### src/rtl/ctrl_pkg.sv
// rtl/ctrl_pkg.sv - shared types and command decode for the control sequencer
package ctrl_pkg;

  typedef enum logic [2:0] {
    ST_INIT,
    ST_FETCH,
    ST_EXECUTE,
    ST_MEM_WAIT,
    ST_STORE
  } state_e;

  typedef enum logic [1:0] {
    CLS_ALU,
    CLS_NOP,
    CLS_READ,
    CLS_WRITE
  } cmd_class_e;

  // Only the two low opcode bits select the memory operation; wider opcodes alias.
  function automatic cmd_class_e decode_class(input logic cls, input logic [1:0] op_lo);
    cmd_class_e c;
    if (!cls) begin
      c = CLS_ALU;
    end else begin
      case (op_lo)
        2'b01:   c = CLS_READ;
        2'b10:   c = CLS_WRITE;
        default: c = CLS_NOP;
      endcase
    end
    return c;
  endfunction

endpackage

### src/rtl/ctrl_mem_timer.sv
// rtl/ctrl_mem_timer.sv - memory wait-state counter with timeout compare
module ctrl_mem_timer #(
  parameter int WAIT_MAX = 15
) (
  input  logic clk,
  input  logic rst,
  input  logic clr,
  input  logic en,
  output logic expired
);

  localparam int CW = (WAIT_MAX < 1) ? 1 : $clog2(WAIT_MAX + 1);
  localparam logic [CW-1:0] LIMIT = CW'(WAIT_MAX);

  logic [CW-1:0] cnt_q, cnt_d;

  assign expired = (cnt_q == LIMIT);

  // Holds at the limit so a stray enable after expiry cannot wrap the count.
  always_comb begin
    cnt_d = cnt_q;
    if (clr) begin
      cnt_d = '0;
    end else if (en && !expired) begin
      cnt_d = cnt_q + 1'b1;
    end
  end

  always_ff @(posedge clk or posedge rst) begin
    if (rst) begin
      cnt_q <= '0;
    end else begin
      cnt_q <= cnt_d;
    end
  end

endmodule

### src/rtl/ctrl_sequencer.sv
// rtl/ctrl_sequencer.sv - multi-cycle control FSM for the nbits CPU datapath
module ctrl_sequencer
  import ctrl_pkg::*;
#(
  parameter int SEL_W    = 2,
  parameter int OP_W     = 2,
  parameter int WAIT_MAX = 15,
  parameter int CNT_W    = 16,
  localparam int CMD_W   = 2*SEL_W + OP_W + 1
) (
  input  logic             clk,
  input  logic             rst,
  input  logic             cmd_valid,
  input  logic [CMD_W-1:0] cmd_in,
  input  logic             p_error,
  input  logic             mem_ack,
  output logic             cmd_ready,
  output logic             datain_reg_en,
  output logic             aluin_reg_en,
  output logic             aluout_reg_en,
  output logic             mem_write,
  output logic             mem_read,
  output logic             selmux2,
  output logic             invalid_data,
  output logic [SEL_W-1:0] in_select_a,
  output logic [SEL_W-1:0] in_select_b,
  output logic [OP_W-1:0]  opcode,
  output logic             busy,
  output logic             mem_timeout,
  output logic [CNT_W-1:0] retired_cnt
);

  state_e           state_q, state_d;
  logic             mem_timeout_q, mem_timeout_d;
  logic [CNT_W-1:0] retired_q, retired_d;

  logic [SEL_W-1:0] sel_a, sel_b;
  logic             cls;
  logic [OP_W-1:0]  op;
  cmd_class_e       cmd_class;
  logic             timer_en, timer_expired, to_store;

  assign sel_a     = cmd_in[CMD_W-1 -: SEL_W];
  assign sel_b     = cmd_in[OP_W+1 +: SEL_W];
  assign cls       = cmd_in[OP_W];
  assign op        = cmd_in[OP_W-1:0];
  assign cmd_class = decode_class(cls, op[1:0]);

  assign mem_timeout = mem_timeout_q;
  assign retired_cnt = retired_q;

  ctrl_mem_timer #(
    .WAIT_MAX(WAIT_MAX)
  ) u_timer (
    .clk    (clk),
    .rst    (rst),
    .clr    (state_q == ST_FETCH),
    .en     (timer_en),
    .expired(timer_expired)
  );

  always_comb begin
    state_d       = state_q;
    mem_timeout_d = mem_timeout_q;
    retired_d     = retired_q;
    to_store      = 1'b0;
    timer_en      = 1'b0;
    cmd_ready     = 1'b0;
    datain_reg_en = 1'b0;
    aluin_reg_en  = 1'b0;
    aluout_reg_en = 1'b0;
    mem_write     = 1'b0;
    mem_read      = 1'b0;
    selmux2       = 1'b0;
    invalid_data  = 1'b0;
    in_select_a   = '0;
    in_select_b   = '0;
    opcode        = '0;
    busy          = 1'b0;

    case (state_q)
      ST_INIT, ST_STORE: begin
        cmd_ready = 1'b1;
        if (cmd_valid) begin
          datain_reg_en = 1'b1;
          mem_timeout_d = 1'b0;
          state_d       = ST_FETCH;
        end
      end
      ST_FETCH: begin
        busy         = 1'b1;
        in_select_a  = sel_a;
        in_select_b  = sel_b;
        aluin_reg_en = (cmd_class != CLS_NOP);
        state_d      = ST_EXECUTE;
      end
      ST_EXECUTE, ST_MEM_WAIT: begin
        busy = 1'b1;
        case (cmd_class)
          CLS_ALU: begin
            opcode        = op;
            aluout_reg_en = 1'b1;
            // All-ones select is the external port, the only parity-checked source.
            invalid_data  = p_error & ((sel_a == '1) | (sel_b == '1));
            to_store      = 1'b1;
          end
          CLS_NOP: to_store = 1'b1;
          default: begin
            selmux2       = 1'b1;
            mem_read      = (cmd_class == CLS_READ);
            mem_write     = (cmd_class == CLS_WRITE);
            aluout_reg_en = (cmd_class == CLS_READ) & mem_ack;
            timer_en      = !mem_ack;
            if (mem_ack) begin
              to_store = 1'b1;
            end else if (timer_expired) begin
              to_store      = 1'b1;
              mem_timeout_d = 1'b1;
            end else begin
              state_d = ST_MEM_WAIT;
            end
          end
        endcase
      end
      default: state_d = ST_INIT;
    endcase

    if (to_store) begin
      state_d   = ST_STORE;
      retired_d = retired_q + CNT_W'(1);
    end
  end

  always_ff @(posedge clk or posedge rst) begin
    if (rst) begin
      state_q       <= ST_INIT;
      mem_timeout_q <= 1'b0;
      retired_q     <= '0;
    end else begin
      state_q       <= state_d;
      mem_timeout_q <= mem_timeout_d;
      retired_q     <= retired_d;
    end
  end

endmodule

### config.mk
export PLATFORM = ihp-sg13g2
export DESIGN_NAME = ctrl_sequencer
export DESIGN_NICKNAME = d
export VERILOG_FILES = /design/src/rtl/ctrl_pkg.sv /design/src/rtl/ctrl_mem_timer.sv /design/src/rtl/ctrl_sequencer.sv
export SDC_FILE = /design/constraint.sdc
export NUM_CORES = 1
export LEC_CHECK = 0
export ABC_AREA = 1
export BUFFER_PORTS_ARGS = -buffer_cell sg13g2_buf_2
export CORE_AREA = 18 18 91 94
export DETAILED_ROUTE_END_ITERATION = 6
export DIE_AREA = 0 0 109 112
export PLACE_DENSITY = 0.78
export SETUP_SLACK_MARGIN = 0.4
export SYNTH_ARGS = -nofsm -noshare
export SYNTH_HDL_FRONTEND = slang
export SYNTH_SLANG_ARGS = --single-unit
### constraint.sdc
create_clock -name clk -period 1.4 [get_ports clk]
set_input_delay 0.28 -clock clk [delete_from_list [all_inputs] [get_ports clk]]
set_output_delay 0.28 -clock clk [all_outputs]
set_load 0.05 [all_outputs]
==> flow_summary_export.csv, run 1 <==
group,metric,value,unit
status,status,"completed",
setup_path,ff2ff_path_depth,13,
drt,ant_nets,0,
global_route,antenna_found_initial,0,
final_layout,n_fill_cell,237,
cts,cts_buffer_depth,2,
pwr,pwr-share-comb,44.3,%
drt,viasPerCell,5.30,
cts,numCtsBuffers,5,
die,rows,19,
die,dieArea,12200,µm²
timing,skew,0.00712,ns
timing,tightest_slew,0.202,ns
final_layout,fin_area,3490,µm²
final_layout,nNetsFinal,255,
final_layout,final_common_cell,"buf_2",
synthesis,synth_cells,149,
cts,cts_sinks,24,
final_layout,drive_gt1_share,48.4,%
synthesis,syn_avg_cell_area,15.5,µm²
drt,dr.pass1.iters,4,
die,initial_core_util,44.2,%
run,maxCapViolations,0,
global_route,overflow,0,
pwr,power.density,766,nW/µm²
setup_path,worst_ep_arrival_time,0.94,ns
die,die_x,109,µm
cts,cts-hold-fix-buffers,0,
timing,hold_viol,0,
die,fp.dieH,112,µm
place,gp_congestion,0.496,
setup_path,startpoint,"state_q[1]$_DFFE_PP0P_",
cts,cts_tree,"built",
timing,fin_hold_ws,0.295,ns
synthesis,syn_area,2300,µm²
place,place.detailed.hpwl,3470,µm
cts,clk_latency,0.20,ns
timing,slew_viol_final,0,
final_layout,final_cell_mix,"buf_2 (41), buf_1 (34), inv_1 (18)",
final_layout,area_growth_syn_to_layout,51.4,%
pwr,power_leakage,139,nW
synthesis,ys_seq_elements,24,
setup_path,reg2reg_slack,0.19,ns
timing,setup_viol,0,
die,ios,44,
drt,drt_iter0_drc,102,
pwr,internal_power,0.00177,W
timing,timing.fmax,822,MHz
die,core_area,5210,µm²
global_route,grt_usage,6.18,%
pwr,clkPwrFrac,11.6,%
global_route,grt_pass1_vias,1274,
setup_path,startpoint_type,"register",
setup_path,r2r-end,"u_timer.cnt_q[2]$_DFFE_PP0P_",
place,place_area,2800,µm²
drt,drc,0,
setup_path,required,1.12,ns
drt,num_vias,1293,
min_path,hold_class,"register to register",
cts,cts_htree_levels,2,
drt,wire_per_inst,22.1,µm
synthesis,yosysUniqueCellTypes,21,
drt,drt-total-wl,5380,µm
setup_path,r2r-start,"state_q[1]$_DFFE_PP0P_",
setup_path,crit_type,"register to output pin",
synthesis,ys_seq_area_share,51.1,%
setup_path,end_kind,"output pin",
pwr,p_switching,0.000899,W
die,tap_cells,0,
final_layout,num_antenna_cells,0,
timing,fin_crit,1.22,ns
timing,setup_tns,0,ns
place,portBuffers,43,
cts,path_clk_slew,0.05,ns
global_route,grt_pass1_wl,8190,µm
synthesis,ys_warn_count,1,
setup_path,crit_end,"aluout_reg_en",
timing,drv_fanout,0,
cts,cts_root_buf,"buf_4",
pwr,p_seq_share,44.1,%
timing,slew_headroom,91.9,%
timing,rsz0062_at_grt,"true",
pwr,vdd_drop_max,0.00943,V
global_route,grt_max_degree,9,
setup_path,path_max_fanout,5,
timing,finalCritPeriodShare,86.9,%
pwr,sw_frac_of_total,33.7,%
synthesis,synthesis.nets,161,
[power by group through the flow]
stage | clock network [W] | logic, W | registers, W
floorplan | 0 | 0.000444 | 0.00126
global placement | 0 | 0.000734 | 0.00118
detailed placement | 0 | 0.000740 | 0.00118
CTS | 0.000309 | 0.000977 | 0.00117
global route | 0.000348 | 0.00126 | 0.00119
finish | 0.000310 | 0.00118 | 0.00118
[kinds of logic (layout without fill, tap and decap cells)]
family | count (synthesis) | after routing | synth area share (%)
buf+inv | 25 | 120 | 6.15
simple gates | 74 | 74 | 29.8
compound gates | 16 | 16 | 6.70
xor+xnor | 10 | 10 | 6.30
flops | 24 | 24 | 51.1
[critical path: stages (launching register included)]
cell and delay, ns:
dfrbpq_2 0.21, inv_2 0.03, nor2_2 0.11, inv_4 0.06, buf_2 0.09, nor3_2 0.12
buf_8 0.12
[metal layers]
layer   track usage, %  wire [µm]  vias to the layer above
Metal5               0          0                        -
Metal4               0        238                        0
Metal3            8.12       1890                       40
Metal2            18.1       3260                      568
Metal1               -          -                      685
[worst min-delay path by stage]
stage	cells past startpoint	slack, ns	to	start
floorplan	2	0.27	u_timer.cnt_q[2]$_DFFE_PP0P_	u_timer.cnt_q[2]$_DFFE_PP0P_
global placement	1	0.28	retired_cnt[2]$_DFFE_PP0P_	retired_cnt[2]$_DFFE_PP0P_
detailed placement	2	0.28	u_timer.cnt_q[1]$_DFFE_PP0P_	u_timer.cnt_q[1]$_DFFE_PP0P_
CTS	2	0.30	u_timer.cnt_q[1]$_DFFE_PP0P_	u_timer.cnt_q[1]$_DFFE_PP0P_
global route	1	0.32	retired_cnt[2]$_DFFE_PP0P_	retired_cnt[2]$_DFFE_PP0P_
finish	1	0.30	retired_cnt[5]$_DFFE_PP0P_	retired_cnt[5]$_DFFE_PP0P_
[cells in the mapped netlist (all sizes together)]
cell / count / area, µm²
nor4: 2 / 21.8
inv: 25 / 142
a21oi: 11 / 105
nand3: 7 / 63.5
nor3: 13 / 147
xor2: 3 / 43.5
o21ai: 4 / 36.3
nand2: 23 / 185
nor2: 16 / 134
xnor2: 7 / 102
and3: 1 / 12.7
nand4: 3 / 32.7
a21o: 1 / 12.7
nor2b: 9 / 88.9
dfrbpq: 24 / 1180
[repair_timing]
item / in CTS / in global routing
setup buffers: 27 / 13
pin swaps: 8 / 13
endpoints found under the setup margin: 25 / 35
resized for setup: 35 / 22
[stage by stage]
stage	std cells	util, %	worst slack (ns)	total power [W]
after floorplan	149	-	0.210	0.00170
after global placement	196	53.8	0.211	0.00191
after detailed placement	196	53.8	0.142	0.00192
after CTS	231	63.2	0.208	0.00246
after global routing	244	67.0	0.109	0.00280
final	244	67.0	0.183	0.00267
[layout make-up]
type / count / area [µm²] / area share [%]
repair buffers: 87 / 942 / 27.0
inverters: 25 / 160 / 4.58
clock buffers: 8 / 94.3 / 2.71
multi-input cells: 100 / 1090 / 31.3
flip-flops and latches: 24 / 1200 / 34.4
[registers in the layout, summed over array words and instances, names as in the netlist]
signal / count
mem_timeout: 1
retired_cnt: 16
state_q: 3
u_timer.cnt_q: 4
Note: power is estimated with default switching activity, not from simulation.
==> run 2, diff against run 1 <==
--- a/config.mk
+++ b/config.mk
@@ -11,6 +11,7 @@
 export DETAILED_ROUTE_END_ITERATION = 6
 export DIE_AREA = 0 0 109 112
 export PLACE_DENSITY = 0.78
+export RECOVER_POWER = 50
 export SETUP_SLACK_MARGIN = 0.4
 export SYNTH_ARGS = -nofsm -noshare
 export SYNTH_HDL_FRONTEND = slang
==> constraint.sdc (replaced) <==
create_clock -name clk -period 1.25 [get_ports clk]
set_input_delay 0.25 -clock clk [delete_from_list [all_inputs] [get_ports clk]]
set_output_delay 0.25 -clock clk [all_outputs]
set_load 0.05 [all_outputs]
==> flow_summary_export.csv, run 2 (synthesis gave the netlist of run 1 again) <==
group,metric,value,unit
global_route,grt_max_degree,9,
min_path,hold_depth,1,
final_layout,largest_reg_flops,16,
timing,finalCritPeriodShare,93.9,%
timing,fin_crit,1.17,ns
die,dieArea,12200,µm²
timing,drv_fanout,0,
drt,drt_iter0_drc,77,
timing,rsz0062_at_grt,"true",
timing,setup_slack,0.0763,ns
final_layout,final_common_cell,"buf_1",
cts,cts_root_buf,"buf_4",
drt,top_layer,"Metal4",
timing,setup_viol,0,
cts,numCtsBuffers,5,
setup_path,r2r-start,"state_q[1]$_DFFE_PP0P_",
drt,drt-total-wl,5940,µm
setup_path,worst_ep_arrival_time,0.92,ns
place,gp_congestion,0.576,
timing,skew,0.00304,ns
final_layout,num_antenna_cells,0,
final_layout,nNetsFinal,261,
min_path,min_to,"retired_cnt[5]$_DFFE_PP0P_",
setup_path,startpoint_type,"register",
status,status,"completed",
cts,cts_buffer_depth,2,
cts,cts_tree,"built",
cts,clk_latency,0.19,ns
setup_path,reg2reg_slack,0.14,ns
die,tap_cells,0,
pwr,power_leakage,128,nW
timing,slew_viol_final,0,
die,fp.dieH,112,µm
global_route,grt_pass1_wl,8830,µm
die,core_area,5210,µm²
drt,num_vias,1359,
place,place.detailed.hpwl,3740,µm
setup_path,end_kind,"output pin",
timing,setup_tns,0,ns
drt,wl_metal2,3580,µm
die,initial_core_util,44.2,%
drt,route.metal4.wl,246,µm
global_route,grt_pass1_vias,1322,
final_layout,n_fill_cell,257,
min_path,hp-start,"retired_cnt[5]$_DFFE_PP0P_",
place,portBuffers,43,
drt,dr.pass1.iters,4,
die,rows,19,
final_layout,final_cell_mix,"buf_1 (54), buf_2 (22), inv_1 (18), dfrbpq_2 (18), buf_8 (14)",
final_layout,area_growth_syn_to_layout,57.8,%
die,ios,44,
pwr,power.density,853,nW/µm²
run,maxCapViolations,0,
drt,ant_nets,0,
drt,wl_metal3,2110,µm
final_layout,drive_gt1_share,47.4,%
min_path,hold_class,"register to register",
setup_path,required,1.00,ns
drt,viasPerCell,5.46,
pwr,finalPower,0.00310,W
timing,fin_hold_ws,0.294,ns
place,place_ws,0.0292,ns
global_route,grt_usage,6.64,%
timing,tightest_slew,0.263,ns
global_route,antenna_found_initial,0,
timing,slew_headroom,89.5,%
setup_path,path_max_fanout,5,
setup_path,crit_type,"register to output pin",
cts,cts_sinks,24,
die,die_x,109,µm
global_route,overflow,0,
drt,wire_per_inst,23.9,µm
cts,path_clk_slew,0.05,ns
pwr,vdd_drop_max,0.00952,V
cts,cts_htree_levels,2,
setup_path,r2r-end,"retired_cnt[2]$_DFFE_PP0P_",
timing,timing.fmax,852,MHz
setup_path,ff2ff_path_depth,8,
drt,drc,0,
timing,hold_viol,0,
==> run 2: cell count changes in the layout (fill, tap and decap cells not counted), sizes merged <==
cell,change
buf,+5
==> run 2: area by class of cell <==
| cell class | instances | area (µm²) | area share (%) |
|---|---|---|---|
| timing repair buffer | 93 | 1010 | 27.8 |
| sequential | 24 | 1210 | 33.3 |
| inverter | 25 | 187 | 5.14 |
| clock buffer | 7 | 87.1 | 2.40 |
| multi-input combinational | 100 | 1140 | 31.4 |
==> run 2: worst max path at each step <==
stage                      startpoint                      endpoint  slack, ns  cells past startpoint
5_1_grt        state_q[1]$_DFFE_PP0P_                 aluout_reg_en       0.03                      6
6_report       state_q[1]$_DFFE_PP0P_                 aluout_reg_en       0.08                      6
3_3_place_gp                cmd_in[2]  u_timer.cnt_q[3]$_DFFE_PP0P_       0.09                     10
4_1_cts        state_q[1]$_DFFE_PP0P_                  aluin_reg_en       0.09                      5
2_1_floorplan  state_q[1]$_DFFE_PP0P_                      mem_read       0.19                      4
3_5_place_dp                cmd_in[2]  u_timer.cnt_q[3]$_DFFE_PP0P_       0.03                     10
==> run 2: timing repair <==
item | 4_1_cts | 5_1_grt
resized for setup | 42 | 20
setup endpoints to repair | 38 | 41
hold buffers | 0 | 0
setup buffers | 32 | 14
pin swaps | 10 | 16
==> run 2: metal layers <==
| metal | up-vias | global-route usage, % |
|---|---|---|
| Metal5 | - | 0 |
| Metal4 | 0 | 0 |
| Metal3 | 36 | 8.52 |
| Metal2 | 625 | 19.8 |
| Metal1 | 698 | - |
==> run 2: power breakdown <==
part / switching (W) / total, W / internal (W)
logic: 0.000820 / 0.00146 / 0.000641
registers: 0.0000775 / 0.00131 / 0.00123
clock network: 0.000164 / 0.000330 / 0.000165
total: 0.00106 / 0.00310 / 0.00204
==> run 2: worst max-delay path, cell delays in order (launching register included) <==
cell      delay, ns
dfrbpq_2       0.20
inv_2          0.03
nor2_2         0.12
inv_4          0.06
buf_4          0.08
nor3_2         0.12
buf_8          0.12
==> run 2: metrics by stage <==
step / instances / utilization, % / cell area (µm²)
after floorplan: 149 / - / 2490
after global placement: 196 / 55.8 / 2910
after detailed placement: 196 / 55.8 / 2910
after CTS: 235 / 67.1 / 3490
after global routing: 249 / 69.8 / 3630
final: 249 / 69.8 / 3630
==> run 3, diff against run 2 <==
--- a/config.mk
+++ b/config.mk
@@ -5,7 +5,6 @@
 export SDC_FILE = /design/constraint.sdc
 export NUM_CORES = 1
 export LEC_CHECK = 0
-export ABC_AREA = 1
 export BUFFER_PORTS_ARGS = -buffer_cell sg13g2_buf_2
 export CORE_AREA = 18 18 91 94
 export DETAILED_ROUTE_END_ITERATION = 6
==> constraint.sdc (replaced) <==
create_clock -name clk -period 1.45 [get_ports clk]
set_input_delay 0.29 -clock clk [delete_from_list [all_inputs] [get_ports clk]]
set_output_delay 0.29 -clock clk [all_outputs]
set_load 0.05 [all_outputs]
==> flow_summary_export.csv, run 3 <==
group,metric,value,unit
synthesis,synth_flop_cell,"dfrbpq_1",
drt,num_vias,1321,
drt,wl_metal3,2480,µm
drt,route.metal4.wl,102,µm
die,ios,44,
setup_path,startpoint_type,"register",
global_route,grt_max_degree,9,
final_layout,nNetsFinal,237,
final_layout,drive_gt1_share,42.9,%
synthesis,yosysUniqueCellTypes,25,
die,dieArea,12200,µm²
cts,cts_sinks,24,
timing,rsz0062_at_grt,"true",
synthesis,syn_avg_cell_area,17.1,µm²
place,portBuffers,43,
timing,fin_crit,1.16,ns
pwr,vdd_drop_max,0.0127,V
min_path,hp-start,"retired_cnt[15]$_DFFE_PP0P_",
timing,tightest_slew,0.290,ns
global_route,grt_pass1_wl,8380,µm
die,initial_core_util,43.8,%
drt,wire_per_inst,26.7,µm
die,tap_cells,0,
min_path,hold_class,"register to register",
final_layout,postLayoutCoreUtil,68.9,%
cts,cts_buffer_depth,2,
synthesis,ys_top_cells_by_area,"dfrbpq_1 (52%), xor2_1 (7.0%), nor4_1 (5.7%)",
global_route,overflow,0,
pwr,finalPower,0.00281,W
synthesis,yosysTopAreaCellShare,51.6,%
final_layout,largest_reg_flops,16,
setup_path,cp_slowest_cell,"dfrbpq_2",
timing,setup_tns,0,ns
timing,setup_viol,0,
cts,cts_root_buf,"buf_4",
setup_path,end_kind,"output pin",
timing,slew_headroom,88.4,%
setup_path,reg2reg_slack,0.31,ns
synthesis,synth_most_common_cell,"dfrbpq_1",
timing,timing.fmax,862,MHz
die,fp.dieH,112,µm
synthesis,synth_cells,133,
drt,drc,0,
cts,numCtsBuffers,5,
timing,drv_fanout,0,
synthesis,ys_top_cells_by_count,"dfrbpq_1 (24), inv_1 (16), nor4_1 (12)",
global_route,grt_usage,6.21,%
final_layout,final_cell_mix,"buf_1 (53), dfrbpq_2 (18), buf_8 (17)",
drt,drt-total-wl,6030,µm
final_layout,final_common_cell,"buf_1",
setup_path,path_max_fanout,5,
pwr,power.density,783,nW/µm²
global_route,antenna_found_initial,0,
cts,cts_tree,"built",
setup_path,crit_type,"register to output pin",
status,status,"completed",
setup_path,crit_chain,"nand2b_1 -> buf_4 -> nor4_2 -> buf_8",
drt,ant_nets,0,
place,place.detailed.hpwl,3790,µm
run,maxCapViolations,0,
setup_path,ff2ff_path_depth,10,
synthesis,syn_area,2280,µm²
min_path,hold_depth,1,
timing,hold_viol,0,
min_path,min_to,"retired_cnt[15]$_DFFE_PP0P_",
synthesis,synthesis.nets,145,
final_layout,num_antenna_cells,0,
cts,cts-hold-fix-buffers,0,
synthesis,ys_seq_elements,24,
timing,slew_viol_final,0,
drt,wl_metal2,3440,µm
final_layout,area_growth_syn_to_layout,57.3,%
synthesis,ys_warn_count,1,
cts,path_clk_slew,0.05,ns
setup_path,required,1.16,ns
drt,drt_iter0_drc,78,
pwr,power_leakage,131,nW
synthesis,synth.largest_area_cell,"dfrbpq_1",
setup_path,crit_buf_inv,2,
global_route,grt_pass1_vias,1256,
drt,viasPerCell,5.85,
setup_path,cp_top_family,"simple AND/OR/NAND/NOR gates",
cts,clk_latency,0.19,ns
place,gp_congestion,0.590,
setup_path,slowest_delay,0.21,ns
setup_path,r2r-end,"u_timer.cnt_q[0]$_DFFE_PP0P_",
cts,cts_htree_levels,2,
drt,dr.pass1.iters,4,
setup_path,r2r-start,"state_q[2]$_DFFE_PP0P_",
timing,finalCritPeriodShare,80.0,%
timing,skew,0.00174,ns
synthesis,ys_seq_area_share,51.6,%
die,die_x,109,µm
die,core_area,5210,µm²
die,rows,19,
setup_path,worst_ep_arrival_time,0.87,ns
run 3: cell types whose count changed after synthesis, moves of 4 or more:
cell | previous run | this run
and2_1 | 0 | 5
inv_1 | 22 | 16
nand2_2 | 5 | 0
nor3_2 | 4 | 0
nor2b_1 | 7 | 0
nand2_1 | 18 | 8
nor2_1 | 11 | 5
nor2_2 | 5 | 0
a21oi_1 | 10 | 5
nor4_1 | 2 | 12
xor2_1 | 3 | 11
run 3: area by class of cell:
| cell class | count | area (µm²) |
|---|---|---|
| fillers | 243 | 1620 |
| flip-flops and latches | 24 | 1210 |
| multi-input cells | 90 | 1210 |
| repair buffers | 88 | 987 |
| clock buffers | 8 | 94.3 |
| inverters | 16 | 90.7 |
run 3: metrics by stage:
step           std cells  setup WS [ns]  area [µm²]  hold slack (ns)
4_1_cts              209          0.299        3360            0.281
6_report             226          0.290        3590            0.271
2_1_floorplan        133          0.242        2400            0.260
5_1_grt              226          0.230        3590            0.287
3_3_place_gp         185          0.260        2830            0.272
3_5_place_dp         185          0.202        2830            0.267
run 3: how the worst max path moves through the flow:
stage	startpoint	end	slack (ns)	depth (start not counted)
2_1_floorplan	state_q[2]$_DFFE_PP0P_	opcode[0]	0.24	3
3_3_place_gp	cmd_in[0]	retired_cnt[15]$_DFFE_PP0P_	0.26	6
3_5_place_dp	cmd_in[2]	u_timer.cnt_q[0]$_DFFE_PP0P_	0.20	5
4_1_cts	state_q[2]$_DFFE_PP0P_	invalid_data	0.30	4
5_1_grt	state_q[2]$_DFFE_PP0P_	u_timer.cnt_q[0]$_DFFE_PP0P_	0.23	10
6_report	state_q[2]$_DFFE_PP0P_	invalid_data	0.29	4
run 3: per-layer routing:
| metal | GRT usage (%) | vias up | part of all wire, % |
|---|---|---|---|
| Metal1 | - | 667 | - |
| Metal3 | 9.19 | 20 | 41 |
| Metal4 | 0.121 | 0 | 1.7 |
| Metal5 | 0 | - | 0 |
| Metal2 | 16.7 | 634 | 57 |
run 3: repair_timing:
| action | 4_1_cts | 5_1_grt |
|---|---|---|
| cloned | 0 | 0 |
| pin swaps | 10 | 23 |
| setup buffers | 16 | 17 |
| setup endpoints to repair | 32 | 36 |
| resized for setup | 49 | 28 |
run 3: cell families after synthesis:
group / after synthesis / share of synthesized area [%]
AOI/OAI and AO/OA: 11 / 4.53
and+or+nand+nor: 62 / 27.2
buffers and inverters: 19 / 5.89
xor gates and xnor gates: 17 / 10.8
DFF: 24 / 51.6
run 3: power breakdown:
group,switching (W),internal (W)
clock network,0.000146,0.000150
logic,0.000775,0.000524
registers,0.0000969,0.00111
